### src/rtl/mbox_req_seq.sv
// EBOX-side memory request sequencer: turns MCL cycle requests into MBOX
// requests, tracks read-pause-write interlocks, page fails and NXM timeouts.
module mbox_req_seq (
  input  logic        clk,
  input  logic        RESET,
  input  logic        MBOX_CYC_REQ,
  input  logic        LOAD_AR,
  input  logic        LOAD_ARX,
  input  logic        VMA_PAUSE,
  input  logic        VMA_WRITE,
  input  logic        VMA_FETCH,
  input  logic [22:0] VMA,
  input  logic        MB_WAIT,
  input  logic        MBOX_ACK,
  input  logic        MBOX_RD_DONE,
  input  logic        MBOX_WR_DONE,
  input  logic        PAGE_FAIL,
  input  logic        PF_CLR,
  output logic        EBOX_REQ,
  output logic        EBOX_RD,
  output logic        EBOX_WR,
  output logic [22:0] EBOX_ADDR,
  output logic        RPW_LOCK,
  output logic        AR_LOAD_EN,
  output logic        ARX_LOAD_EN,
  output logic        STALL,
  output logic        PF_HOLD,
  output logic        NXM,
  output logic        BUSY
);

  localparam int unsigned WD_W   = 8;
  localparam logic [WD_W-1:0] WD_MAX = WD_W'(255);

  typedef enum logic [2:0] {
    S_IDLE, S_REQ, S_RDWAIT, S_WRWAIT, S_PAUSE, S_FAIL
  } state_t;

  state_t          state;
  logic            rd_q;
  logic            ld_ar_q;
  logic            ld_arx_q;
  logic            pause_q;
  logic [WD_W-1:0] wd;

  logic new_rd;
  logic new_wr;
  logic wait_st;

  assign new_rd  = LOAD_AR | LOAD_ARX | VMA_FETCH;
  assign new_wr  = ~new_rd & VMA_WRITE;
  assign wait_st = (state == S_REQ) || (state == S_RDWAIT) || (state == S_WRWAIT);

  // State decodes; MBOX sees direction only while the request is up.
  assign EBOX_REQ = (state == S_REQ);
  assign EBOX_RD  = EBOX_REQ & rd_q;
  assign EBOX_WR  = EBOX_REQ & ~rd_q;
  assign BUSY     = (state != S_IDLE);
  assign STALL    = (MB_WAIT & wait_st) | (MBOX_CYC_REQ & (wait_st | (state == S_FAIL)));

  always_ff @(posedge clk) begin
    if (RESET) begin
      state       <= S_IDLE;
      rd_q        <= 1'b0;
      ld_ar_q     <= 1'b0;
      ld_arx_q    <= 1'b0;
      pause_q     <= 1'b0;
      wd          <= '0;
      EBOX_ADDR   <= '0;
      RPW_LOCK    <= 1'b0;
      AR_LOAD_EN  <= 1'b0;
      ARX_LOAD_EN <= 1'b0;
      PF_HOLD     <= 1'b0;
      NXM         <= 1'b0;
    end else begin
      AR_LOAD_EN  <= 1'b0;
      ARX_LOAD_EN <= 1'b0;
      wd          <= '0;
      if (PF_CLR) begin
        PF_HOLD <= 1'b0;
        NXM     <= 1'b0;
      end
      if (PAGE_FAIL && (state != S_IDLE)) begin
        state    <= S_FAIL;
        PF_HOLD  <= 1'b1;
        RPW_LOCK <= 1'b0;
      end else begin
        case (state)
          S_IDLE: begin
            if (MBOX_CYC_REQ && (new_rd || new_wr)) begin
              state     <= S_REQ;
              EBOX_ADDR <= VMA;
              rd_q      <= new_rd;
              ld_ar_q   <= LOAD_AR | VMA_FETCH;
              ld_arx_q  <= LOAD_ARX;
              pause_q   <= VMA_PAUSE;
              RPW_LOCK  <= new_rd & VMA_PAUSE;
            end
          end
          S_REQ: begin
            if (MBOX_ACK) begin
              state <= rd_q ? S_RDWAIT : S_WRWAIT;
            end else if (wd == WD_MAX) begin
              state    <= S_FAIL;
              NXM      <= 1'b1;
              RPW_LOCK <= 1'b0;
            end else begin
              wd <= wd + WD_W'(1);
            end
          end
          S_RDWAIT: begin
            if (MBOX_RD_DONE) begin
              AR_LOAD_EN  <= ld_ar_q;
              ARX_LOAD_EN <= ld_arx_q;
              state       <= pause_q ? S_PAUSE : S_IDLE;
              if (!pause_q) RPW_LOCK <= 1'b0;
            end else if (wd == WD_MAX) begin
              state    <= S_FAIL;
              NXM      <= 1'b1;
              RPW_LOCK <= 1'b0;
            end else begin
              wd <= wd + WD_W'(1);
            end
          end
          S_WRWAIT: begin
            if (MBOX_WR_DONE) begin
              state    <= S_IDLE;
              RPW_LOCK <= 1'b0;
            end else if (wd == WD_MAX) begin
              state    <= S_FAIL;
              NXM      <= 1'b1;
              RPW_LOCK <= 1'b0;
            end else begin
              wd <= wd + WD_W'(1);
            end
          end
          S_PAUSE: begin
            // A write completes the interlocked pair; anything else starts afresh.
            if (MBOX_CYC_REQ) begin
              if (VMA_WRITE) begin
                state    <= S_REQ;
                rd_q     <= 1'b0;
                ld_ar_q  <= 1'b0;
                ld_arx_q <= 1'b0;
                pause_q  <= 1'b0;
              end else if (new_rd) begin
                state     <= S_REQ;
                EBOX_ADDR <= VMA;
                rd_q      <= 1'b1;
                ld_ar_q   <= LOAD_AR | VMA_FETCH;
                ld_arx_q  <= LOAD_ARX;
                pause_q   <= VMA_PAUSE;
                RPW_LOCK  <= VMA_PAUSE;
              end else begin
                state    <= S_IDLE;
                RPW_LOCK <= 1'b0;
              end
            end
          end
          S_FAIL: begin
            if (PF_CLR) state <= S_IDLE;
          end
          default: state <= S_IDLE;
        endcase
      end
    end
  end

endmodule
### config.mk
export PLATFORM = ihp-sg13g2
export DESIGN_NAME = mbox_req_seq
export DESIGN_NICKNAME = d
export VERILOG_FILES = /design/src/rtl/mbox_req_seq.sv
export SDC_FILE = /design/constraint.sdc
export NUM_CORES = 1
export LEC_CHECK = 0
export BUFFER_PORTS_ARGS = -buffer_cell sg13g2_buf_2
export CAP_MARGIN = 10
export CORE_MARGIN = 22
export CORE_UTILIZATION = 30
export CTS_BUF_LIST = sg13g2_buf_4 sg13g2_buf_8
export DETAILED_ROUTE_END_ITERATION = 8
export PLACE_DENSITY = 0.6
export REMOVE_ABC_BUFFERS = 1
export SETUP_SLACK_MARGIN = 0.3
export SKIP_CTS_REPAIR_TIMING = 1
export SLEW_MARGIN = 30
export SYNTH_ARGS = -nofsm -noshare
export SYNTH_HDL_FRONTEND = slang
export SYNTH_SLANG_ARGS = --single-unit
### constraint.sdc
create_clock -name clk -period 1.3 [get_ports clk]
set_clock_uncertainty 0.15 [all_clocks]
set_input_delay 0 -clock clk [delete_from_list [all_inputs] [get_ports clk]]
set_output_delay 0 -clock clk [all_outputs]
set_load 0.1 [all_outputs]
==> reports/metrics.csv, run 1 <==
stage,metric,value,unit
job,cap_violations,0,
cells_and_area,drive_above_1_share,42.3,%
logic_synthesis,synth_ff_type,dfrbpq_1,
floorplanning,die_width,162,µm
place,place_ws,0.0356,ns
status,status,"complete, but fails checks",
timing,drv_fanout,0,
clock_network,cts_buffer_depth,2,
logic_synthesis,synth-seq-cells,43,
setup_path,cp-end-kind,flop,
cells_and_area,stdcell_count,433,
setup_path,cpPeakStageDelay,0.20,ns
logic_synthesis,synthesis.area,4200,µm²
power,leakage,507,nW
timing,max_freq,832,MHz
cells_and_area,fillers,830,
setup_path,cp_cell_sequence,buf_4 -> or3_1 -> a21oi_1 -> buf_1 -> a21oi_1 -> a221oi_1,
drt,wl_per_cell,22.9,µm
logic_synthesis,ys_seq_area_share,50.2,%
timing,setup_violations,0,
setup_path,critPathSlowestCell,dfrbpq_2,
logic_synthesis,synth_warnings,1,
cells_and_area,syn2layout_area_growth,54.4,%
timing,tightest_slew,0.269,ns
clock_network,path_clk_slew,0.05,ns
global_routing,antenna_found_initial,0,
min_path,hp-class,input pin to flop,
logic_synthesis,synth.distinct_cells,34,
global_routing,grt_overflow,0,
drt,drt_iter0_markers,136,
global_routing,grt_max_degree,9,
clock_network,clock-sinks,43,
global_routing,grt_usage,4.71,%
floorplanning,die_h,162,µm
cells_and_area,layout_common_cells,"67 x buf_2, 45 x nand2_2, 43 x tiehi, 37 x dfrbpq_1, 35 x dlygate4sd3_1",
drt,viasPerCell,5.02,
timing,period_share,92.4,%
timing,fin_ws,0.0987,ns
floorplanning,rows,31,
place,io_buffers,69,
drt,firstDrtPassIters,4,
floorplanning,initial_core_util,30.3,%
global_routing,grt_pass1_vias,2133,
setup_path,setup.worst_path.start_class,flop,
cells_and_area,design_area,6480,µm²
floorplanning,ios,70,
clock_network,cts_tree,built,
place,placed_cells,367,
setup_path,worstSetupPathType,flop to flop,
timing,hold_slack,-0.0416,ns
floorplanning,well_tap_count,0,
place,placed_area,5230,µm²
timing,hold_viol,3,
power,peakVddDrop,3650,µV
setup_path,critPathMaxFanout,8,
timing,fin_crit,1.20,ns
setup_path,crit_top_cell,a21oi_1,
place,dp.final_hpwl,7330,µm
status,violations,negative hold slack,
cells_and_area,fin_util,46.9,%
cells_and_area,finalNetCount,467,
drt,vias,2175,
clock_network,htree_levels,3,
timing,rsz0062_at_grt,true,
drt,drt-total-wl,9900,µm
cells_and_area,diodes,0,
logic_synthesis,syn-instance-count,241,
power,cellPowerDensity,614,nW/µm²
timing,max-slew-margin-rel,89.3,%
timing,slew_violations,0,
logic_synthesis,syn_area_per_cell,17.4,µm²
clock_network,clockRootBuffer,buf_4,
floorplanning,dieArea,26300,µm²
place,place.gp.congestion,0.541,
cells_and_area,final_common_cell,buf_2,
floorplanning,core-area,13800,µm²
setup_path,arrival,1.14,ns
global_routing,grt_pass1_wl,13700,µm
setup_path,required,1.24,ns
clock_network,cts_buffers,9,
drt,drc_errors,0,
drt,drtAntennaViolNets,0,
clock_network,insertion_delay,0.23,ns
==> worst max-delay path: cells and delay by family (launching register included) <==
kind	cells	cell delay, ns
AOI/OAI and AO/OA	3	0.31
buffers and inverters	2	0.21
DFF	1	0.20
and+or+nand+nor	1	0.19
==> routing by layer <==
layer   vias up  global-route usage, %  wire [µm]
Metal1     1181                      -          -
Metal2      983                   11.0       5330
Metal3       11                   8.14       4510
Metal4        0                      0         60
Metal5        -                      0          0
==> area by class of cell <==
type                    instances  area, µm²  share of cell area (%)
clock buffers                   9        131                    2.02
repair buffers                148       1920                    29.6
inverters                       6       32.7                   0.504
multi-input cells             179       1950                    30.0
clock inverters                 5       27.2                   0.420
flip-flops and latches         43       2120                    32.7
tie cells                      43        312                    4.81
==> state kept, by name (all words and copies together), names as in the netlist <==
register	flops
ld_arx_q	1
RPW_LOCK	1
AR_LOAD_EN	1
wd	8
rd_q	1
ARX_LOAD_EN	1
ld_ar_q	1
pause_q	1
PF_HOLD	1
EBOX_ADDR	23
NXM	1
state	3
==> path summary, 6_finish.rpt <==
check                                  start         end  slack (ns)  cells past startpoint
worst max-delay path                state[0]    state[0]         0.1                      6
worst min-delay path            MBOX_WR_DONE    state[1]       -0.04                      5
worst max register to register      state[0]    state[0]         0.1                      6
worst min register to register       ld_ar_q  AR_LOAD_EN        0.13                      1
==> synthesized netlist by cell type (6+ instances only) <==
cell type,number,area share [%]
dfrbpq_1,43,50
nand2_1,16,2.8
nand2b_1,10,2.2
a21oi_1,14,3.0
o21ai_1,9,1.9
nand3_1,14,3.0
inv_1,6,0.78
a21oi_2,21,7.3
and2_1,6,1.3
nor2_1,14,2.4
nand2_2,40,10
==> stage by stage <==
| stage | total power [mW] | TNS [ns] | hold WS (ns) |
|---|---|---|---|
| 3_3_place_gp | 3.09 | 0 | 0.0176 |
| 5_1_grt | 4.14 | 0 | -0.0408 |
| 6_report | 3.98 | 0 | -0.0416 |
| 3_5_place_dp | 3.09 | 0 | 0.0200 |
| 2_1_floorplan | 2.75 | -4.75 | -0.100 |
| 4_1_cts | 3.67 | -0.114 | -0.230 |
==> cells by family (layout without fill, tap and decap cells) <==
kind of cell | count (synthesis) | count (layout) | synth area share (%)
AOI/OAI and AO/OA | 50 | 50 | 14.2
xor gates and xnor gates | 7 | 7 | 2.42
and+or+nand+nor | 122 | 122 | 28.2
DFF | 43 | 43 | 50.2
buffers and inverters | 18 | 168 | 4.88
other | 1 | 43 | 0.173
==> power by group <==
group / internal, mW / switching (mW)
combinational: 0.591 / 0.824
clock: 0.266 / 0.304
sequential: 1.94 / 0.0519
No activity file was read; power rests on OpenSTA's default activity.
==> run 2: changes to the inputs <==
Settings changed: RECOVER_POWER set to 25.
==> reports/metrics.csv, run 2 (same netlist as run 1, synthesis figures left out) <==
stage,metric,value,unit,change
status,status,"complete, but fails checks",,
status,violations,negative hold slack,,
power,cellPowerDensity,615,nW/µm²,+0.24%
global_routing,grt_max_degree,9,,unchanged
global_routing,grt_overflow,0,,unchanged
timing,rsz0062_at_grt,true,,
power,p_total,3.97,mW,-0.29%
floorplanning,rows,31,,unchanged
cells_and_area,regMostFlops,EBOX_ADDR,,
place,placed_cells,367,,unchanged
drt,vias,2182,,+0.32%
cells_and_area,finalNetCount,467,,unchanged
drt,metal3_length,4510,µm,about the same
global_routing,grt_pass1_wl,13700,µm,unchanged
setup_path,arrival,1.14,ns,about the same
floorplanning,dieArea,26300,µm²,unchanged
floorplanning,well_tap_count,0,,unchanged
cells_and_area,design_area,6450,µm²,-0.53%
global_routing,grt_pass1_vias,2133,,unchanged
global_routing,grt_usage,4.71,%,unchanged
clock_network,htree_levels,3,,unchanged
setup_path,cp-end-kind,flop,,
timing,max_freq,834,MHz,+0.22%
cells_and_area,largestRegisters,"EBOX_ADDR (23), wd (8), state (3)",,
setup_path,setup.worst_path.start_class,flop,,
min_path,hp-class,input pin to flop,,
setup_path,critPathMaxFanout,8,,unchanged
clock_network,cts_buffer_depth,2,,unchanged
setup_path,required,1.24,ns,about the same
cells_and_area,fillers,839,,+1.1%
floorplanning,initial_core_util,30.3,%,unchanged
cells_and_area,fin_util,46.6,%,-0.25 points
floorplanning,core-area,13800,µm²,unchanged
clock_network,cts_tree,built,,
cells_and_area,syn2layout_area_growth,53.6,%,
timing,tightest_slew,0.441,ns,+0.172 ns
timing,drv_fanout,0,,unchanged
cells_and_area,final_common_cell,buf_2,,
drt,viasPerCell,5.04,,+0.32%
power,peakVddDrop,3650,µV,about the same
drt,wl_metal4,70,µm,+17%
cells_and_area,diodes,0,,unchanged
place,dp.final_hpwl,7330,µm,unchanged
clock_network,insertion_delay,0.23,ns,about the same
power,p_int,2.79,mW,-0.43%
timing,slew_violations,0,,unchanged
place,placed_area,5230,µm²,unchanged
place,io_buffers,69,,unchanged
timing,setup_violations,0,,unchanged
power,leakage,507,nW,about the same
timing,hold_viol,3,,unchanged
timing,period_share,92.2,%,-0.20 points
cells_and_area,largest_register_ffs,23,,unchanged
drt,drtAntennaViolNets,0,,unchanged
place,place.gp.congestion,0.541,,unchanged
timing,max-slew-margin-rel,82.4,%,-6.9 points
timing,finalSetupTns,0,ns,unchanged
power,power_frac_clock,14.4,%,about the same
drt,metal2_length,5310,µm,-0.47%
clock_network,clockRootBuffer,buf_4,,
setup_path,worstSetupPathType,flop to flop,,
timing,hold_slack,-0.0401,ns,+0.00157 ns
power,p_sw,1.18,mW,about the same
clock_network,path_clk_slew,0.05,ns,about the same
drt,firstDrtPassIters,4,,unchanged
cells_and_area,stdcell_count,433,,unchanged
power,power_frac_comb,35.4,%,-0.2 points
clock_network,clock-sinks,43,,unchanged
power,seqPwrFrac,50.2,%,about the same
drt,drt-total-wl,9890,µm,-0.12%
floorplanning,die_width,162,µm,unchanged
floorplanning,die_h,162,µm,unchanged
drt,wl_per_cell,22.8,µm,-0.12%
floorplanning,ios,70,,unchanged
global_routing,antenna_found_initial,0,,unchanged
drt,drc_errors,0,,unchanged
cells_and_area,layout_common_cells,"48 x buf_2, 45 x nand2_2, 44 x buf_1, 43 x tiehi, 37 x dfrbpq_1",,
power,power_switching_share,29.8,%,+0.098 points
job,cap_violations,0,,unchanged
drt,drt_iter0_markers,122,,-10%
timing,fin_crit,1.20,ns,-0.00266 ns
cells_and_area,drive_above_1_share,37.9,%,-4.4 points
clock_network,cts_buffers,9,,unchanged
## run 2: worst paths after layout
kind	from	end	slack [ns]	depth (start not counted)
max	state[0]	state[0]	0.10	6
min	MBOX_WR_DONE	state[1]	-0.04	5
max reg2reg	state[0]	state[0]	0.10	6
min reg2reg	ld_ar_q	AR_LOAD_EN	0.13	1
## run 2: area by class of cell
cell class | count | area [µm²] | area share (%)
Clock buffer | 9 | 131 | 2.03
Clock inverter | 5 | 27.2 | 0.422
Inverter | 6 | 32.7 | 0.506
Multi-Input combinational cell | 179 | 1950 | 30.2
Sequential cell | 43 | 2120 | 32.8
Tie cell | 43 | 312 | 4.84
Timing Repair Buffer | 148 | 1880 | 29.2
## run 2: worst max-delay path: stages, from the launching register on
cell	delay, ns
dfrbpq_2	0.20
buf_4	0.10
or3_1	0.19
a21oi_1	0.11
buf_1	0.11
a21oi_1	0.05
a221oi_1	0.15
## run 2: power by group through the flow
stage          Sequential, mW  Combinational, mW  Clock [mW]
5_1_grt                  2.00               1.48       0.652
3_5_place_dp             2.01               1.08           0
2_1_floorplan            2.29              0.456           0
3_3_place_gp             2.01               1.08           0
6_report                 1.99               1.40       0.571
4_1_cts                  1.99               1.08       0.602
## run 2: stage by stage
step           worst slack [ns]  hold WS, ns
2_1_floorplan            -0.178       -0.100
3_3_place_gp             0.0331       0.0176
3_5_place_dp             0.0356       0.0200
4_1_cts                 -0.0572       -0.230
5_1_grt                  0.0256      -0.0408
6_report                  0.101      -0.0401
## run 2: per-layer routing
metal | track usage, % | share of wire (%) | vias up
Metal1 | - | - | 1181
Metal2 | 11.0 | 54 | 986
Metal3 | 8.14 | 46 | 15
Metal4 | 0 | 0.71 | 0
Metal5 | 0 | 0 | -
==> run 3: changes to the inputs <==
Settings changed: CORE_UTILIZATION 30 to 54, PLACE_DENSITY 0.6 to 0.93, SLEW_MARGIN 30 to unset.
==> reports/metrics.csv, run 3 (same netlist as run 1, synthesis figures left out) <==
stage,metric,value,unit,change
global_routing,antenna_found_initial,0,,unchanged
setup_path,rr_startpoint,state[0],,
clock_network,cts_tree,built,,
min_path,hold_depth,2,,-3
drt,drt_iter0_markers,131,,+7.4%
setup_path,worstSetupPathType,flop to flop,,
setup_path,required,1.25,ns,about the same
setup_path,r2r_end,rd_q,,
place,placed_cells,362,,-1.4%
drt,wl_per_cell,26.3,µm,+15%
min_path,hold_path_end,EBOX_ADDR[9],,
timing,hold_slack,-0.166,ns,-0.126 ns
setup_path,cpPeakStageDelay,0.22,ns,+0.02 ns
timing,finalSetupTns,0,ns,unchanged
clock_network,htree_levels,3,,unchanged
floorplanning,initial_core_util,55.0,%,+25 points
setup_path,setup.worst_path.start_class,flop,,
timing,fin_ws,0.00157,ns,-0.0998 ns
global_routing,grt_max_degree,9,,unchanged
timing,max-slew-margin-rel,82.7,%,+0.32 points
timing,period_share,99.9,%,+7.7 points
place,dp.final_hpwl,7050,µm,-3.8%
drt,vias,2373,,+8.8%
floorplanning,rows,23,,-26%
status,violations,negative hold slack,,
clock_network,insertion_delay,0.23,ns,about the same
timing,slew_violations,0,,unchanged
setup_path,r2r_cells,7,,+1
cells_and_area,fillers,279,,-67%
drt,drc_errors,0,,unchanged
setup_path,critPathSlowestCell,dfrbpq_2,,
setup_path,arrival,1.25,ns,+0.11 ns
setup_path,critPathMaxFanout,7,,-1
floorplanning,well_tap_count,0,,unchanged
place,place_ws,-0.0460,ns,-0.0816 ns
cells_and_area,regMostFlops,EBOX_ADDR,,
power,leakage,145,nW,-71%
min_path,worstHoldStart,RESET,,
timing,tightest_slew,0.433,ns,-0.00795 ns
timing,max_freq,770,MHz,-7.7%
timing,rsz0062_at_grt,true,,
job,cap_violations,0,,unchanged
drt,firstDrtPassIters,4,,unchanged
timing,setup_violations,0,,unchanged
global_routing,grt_pass1_wl,13000,µm,-5.2%
clock_network,cts_buffer_depth,2,,unchanged
power,peakVddDrop,13100,µV,+260%
cells_and_area,largest_register_ffs,23,,unchanged
min_path,hp-class,input pin to flop,,
global_routing,grt_pass1_vias,2061,,-3.4%
floorplanning,die_width,132,µm,-19%
power,p_total,3.86,mW,-2.7%
setup_path,rrSetupSlack,0.002,ns,-0.10 ns
place,place.gp.congestion,0.548,,+1.2%
floorplanning,ios,70,,unchanged
setup_path,cp_cell_sequence,buf_8 -> or3_1 -> nand2_2 -> nor2b_2 -> buf_1 -> nand2b_1 -> a21oi_1,,
global_routing,grt_overflow,0,,unchanged
drt,drt-total-wl,11300,µm,+14%
cells_and_area,diodes,0,,unchanged
cells_and_area,drive_above_1_share,38.5,%,+0.59 points
cells_and_area,stdcell_count,429,,-0.92%
power,cellPowerDensity,622,nW/µm²,+1.1%
floorplanning,core-area,7640,µm²,-45%
clock_network,path_clk_slew,0.04,ns,about the same
floorplanning,die_h,132,µm,-19%
clock_network,clock-sinks,43,,unchanged
clock_network,clockRootBuffer,buf_4,,
cells_and_area,final_common_cell,buf_2,,
setup_path,cp.buffers_inverters,2,,unchanged
floorplanning,dieArea,17500,µm²,-34%
global_routing,grt_usage,6.71,%,+2.0 points
cells_and_area,finalNetCount,463,,-0.86%
status,status,"complete, but fails checks",,
setup_path,cp_top_family,simple AND/OR/NAND/NOR gates,,
clock_network,cts_buffers,9,,unchanged
timing,hold_viol,4,,+1
timing,fin_crit,1.30,ns,+0.0998 ns
timing,drv_fanout,0,,unchanged
drt,drtAntennaViolNets,0,,unchanged
place,io_buffers,69,,unchanged
cells_and_area,layout_common_cells,"51 x buf_2, 46 x buf_1, 45 x nand2_2, 43 x tiehi, 36 x dfrbpq_1",,
drt,viasPerCell,5.53,,+9.8%
setup_path,cp-end-kind,flop,,
cells_and_area,syn2layout_area_growth,47.8,%,
cells_and_area,largestRegisters,"EBOX_ADDR (23), wd (8), state (3)",,
==> run 3: cell types whose count changed in the layout (fill, tap and decap cells not counted), sizes merged <==
cell,change
dlygate4sd3,-3
buf,-1
==> run 3: worst max path at each step <==
stage               slack (ns)      endpoint     start  depth (start not counted)
floorplan                -0.18  EBOX_ADDR[2]  state[0]                          5
global placement          0.05       pause_q  state[0]                          6
detailed placement       -0.05         wd[1]  state[0]                          7
CTS                      -0.06         wd[7]  state[0]                          7
global route             -0.05          rd_q  state[0]                          7
finish                   0.002          rd_q  state[0]                          7
==> run 3: per-stage QoR <==
stage                     util [%]  area, µm²  hold slack, ns
after floorplan                  -       4330          -0.100
after global placement        67.6       5160          0.0166
after detailed placement      67.6       5160          0.0202
after CTS                     69.6       5320          -0.224
after global routing          81.2       6200          -0.176
final                         81.2       6200          -0.166
==> run 3: metal layers <==
layer,part of all wire (%),routed length (µm),track usage [%]
Metal5,0,0,0
Metal4,6.2,695,0
Metal3,40,4510,10.7
Metal2,54,6070,16.9
==> run 3: worst register-to-register path: cells and delay by family, from the launching register on <==
family,cells,stage delay [ns]
simple gates,4,0.53
buf+inv,2,0.20
flops,1,0.22
compound gates,1,0.08
==> run 3: final cells by class <==
| type | instances | area [µm²] | share of cell area, % |
|---|---|---|---|
| flip-flops and latches | 43 | 2120 | 34.2 |
| tie cells | 43 | 312 | 5.03 |
| repair buffers | 144 | 1630 | 26.2 |
| clock inverters | 5 | 27.2 | 0.439 |
| clock buffers | 9 | 131 | 2.11 |
| inverters | 6 | 32.7 | 0.526 |
| multi-input cells | 179 | 1950 | 31.5 |
==> run 3: where the power goes <==
part / internal (mW) / switching [mW] / total, mW
sequential: 1.94 / 0.0605 / 2.00
combinational: 0.452 / 0.828 / 1.28
clock: 0.266 / 0.312 / 0.578
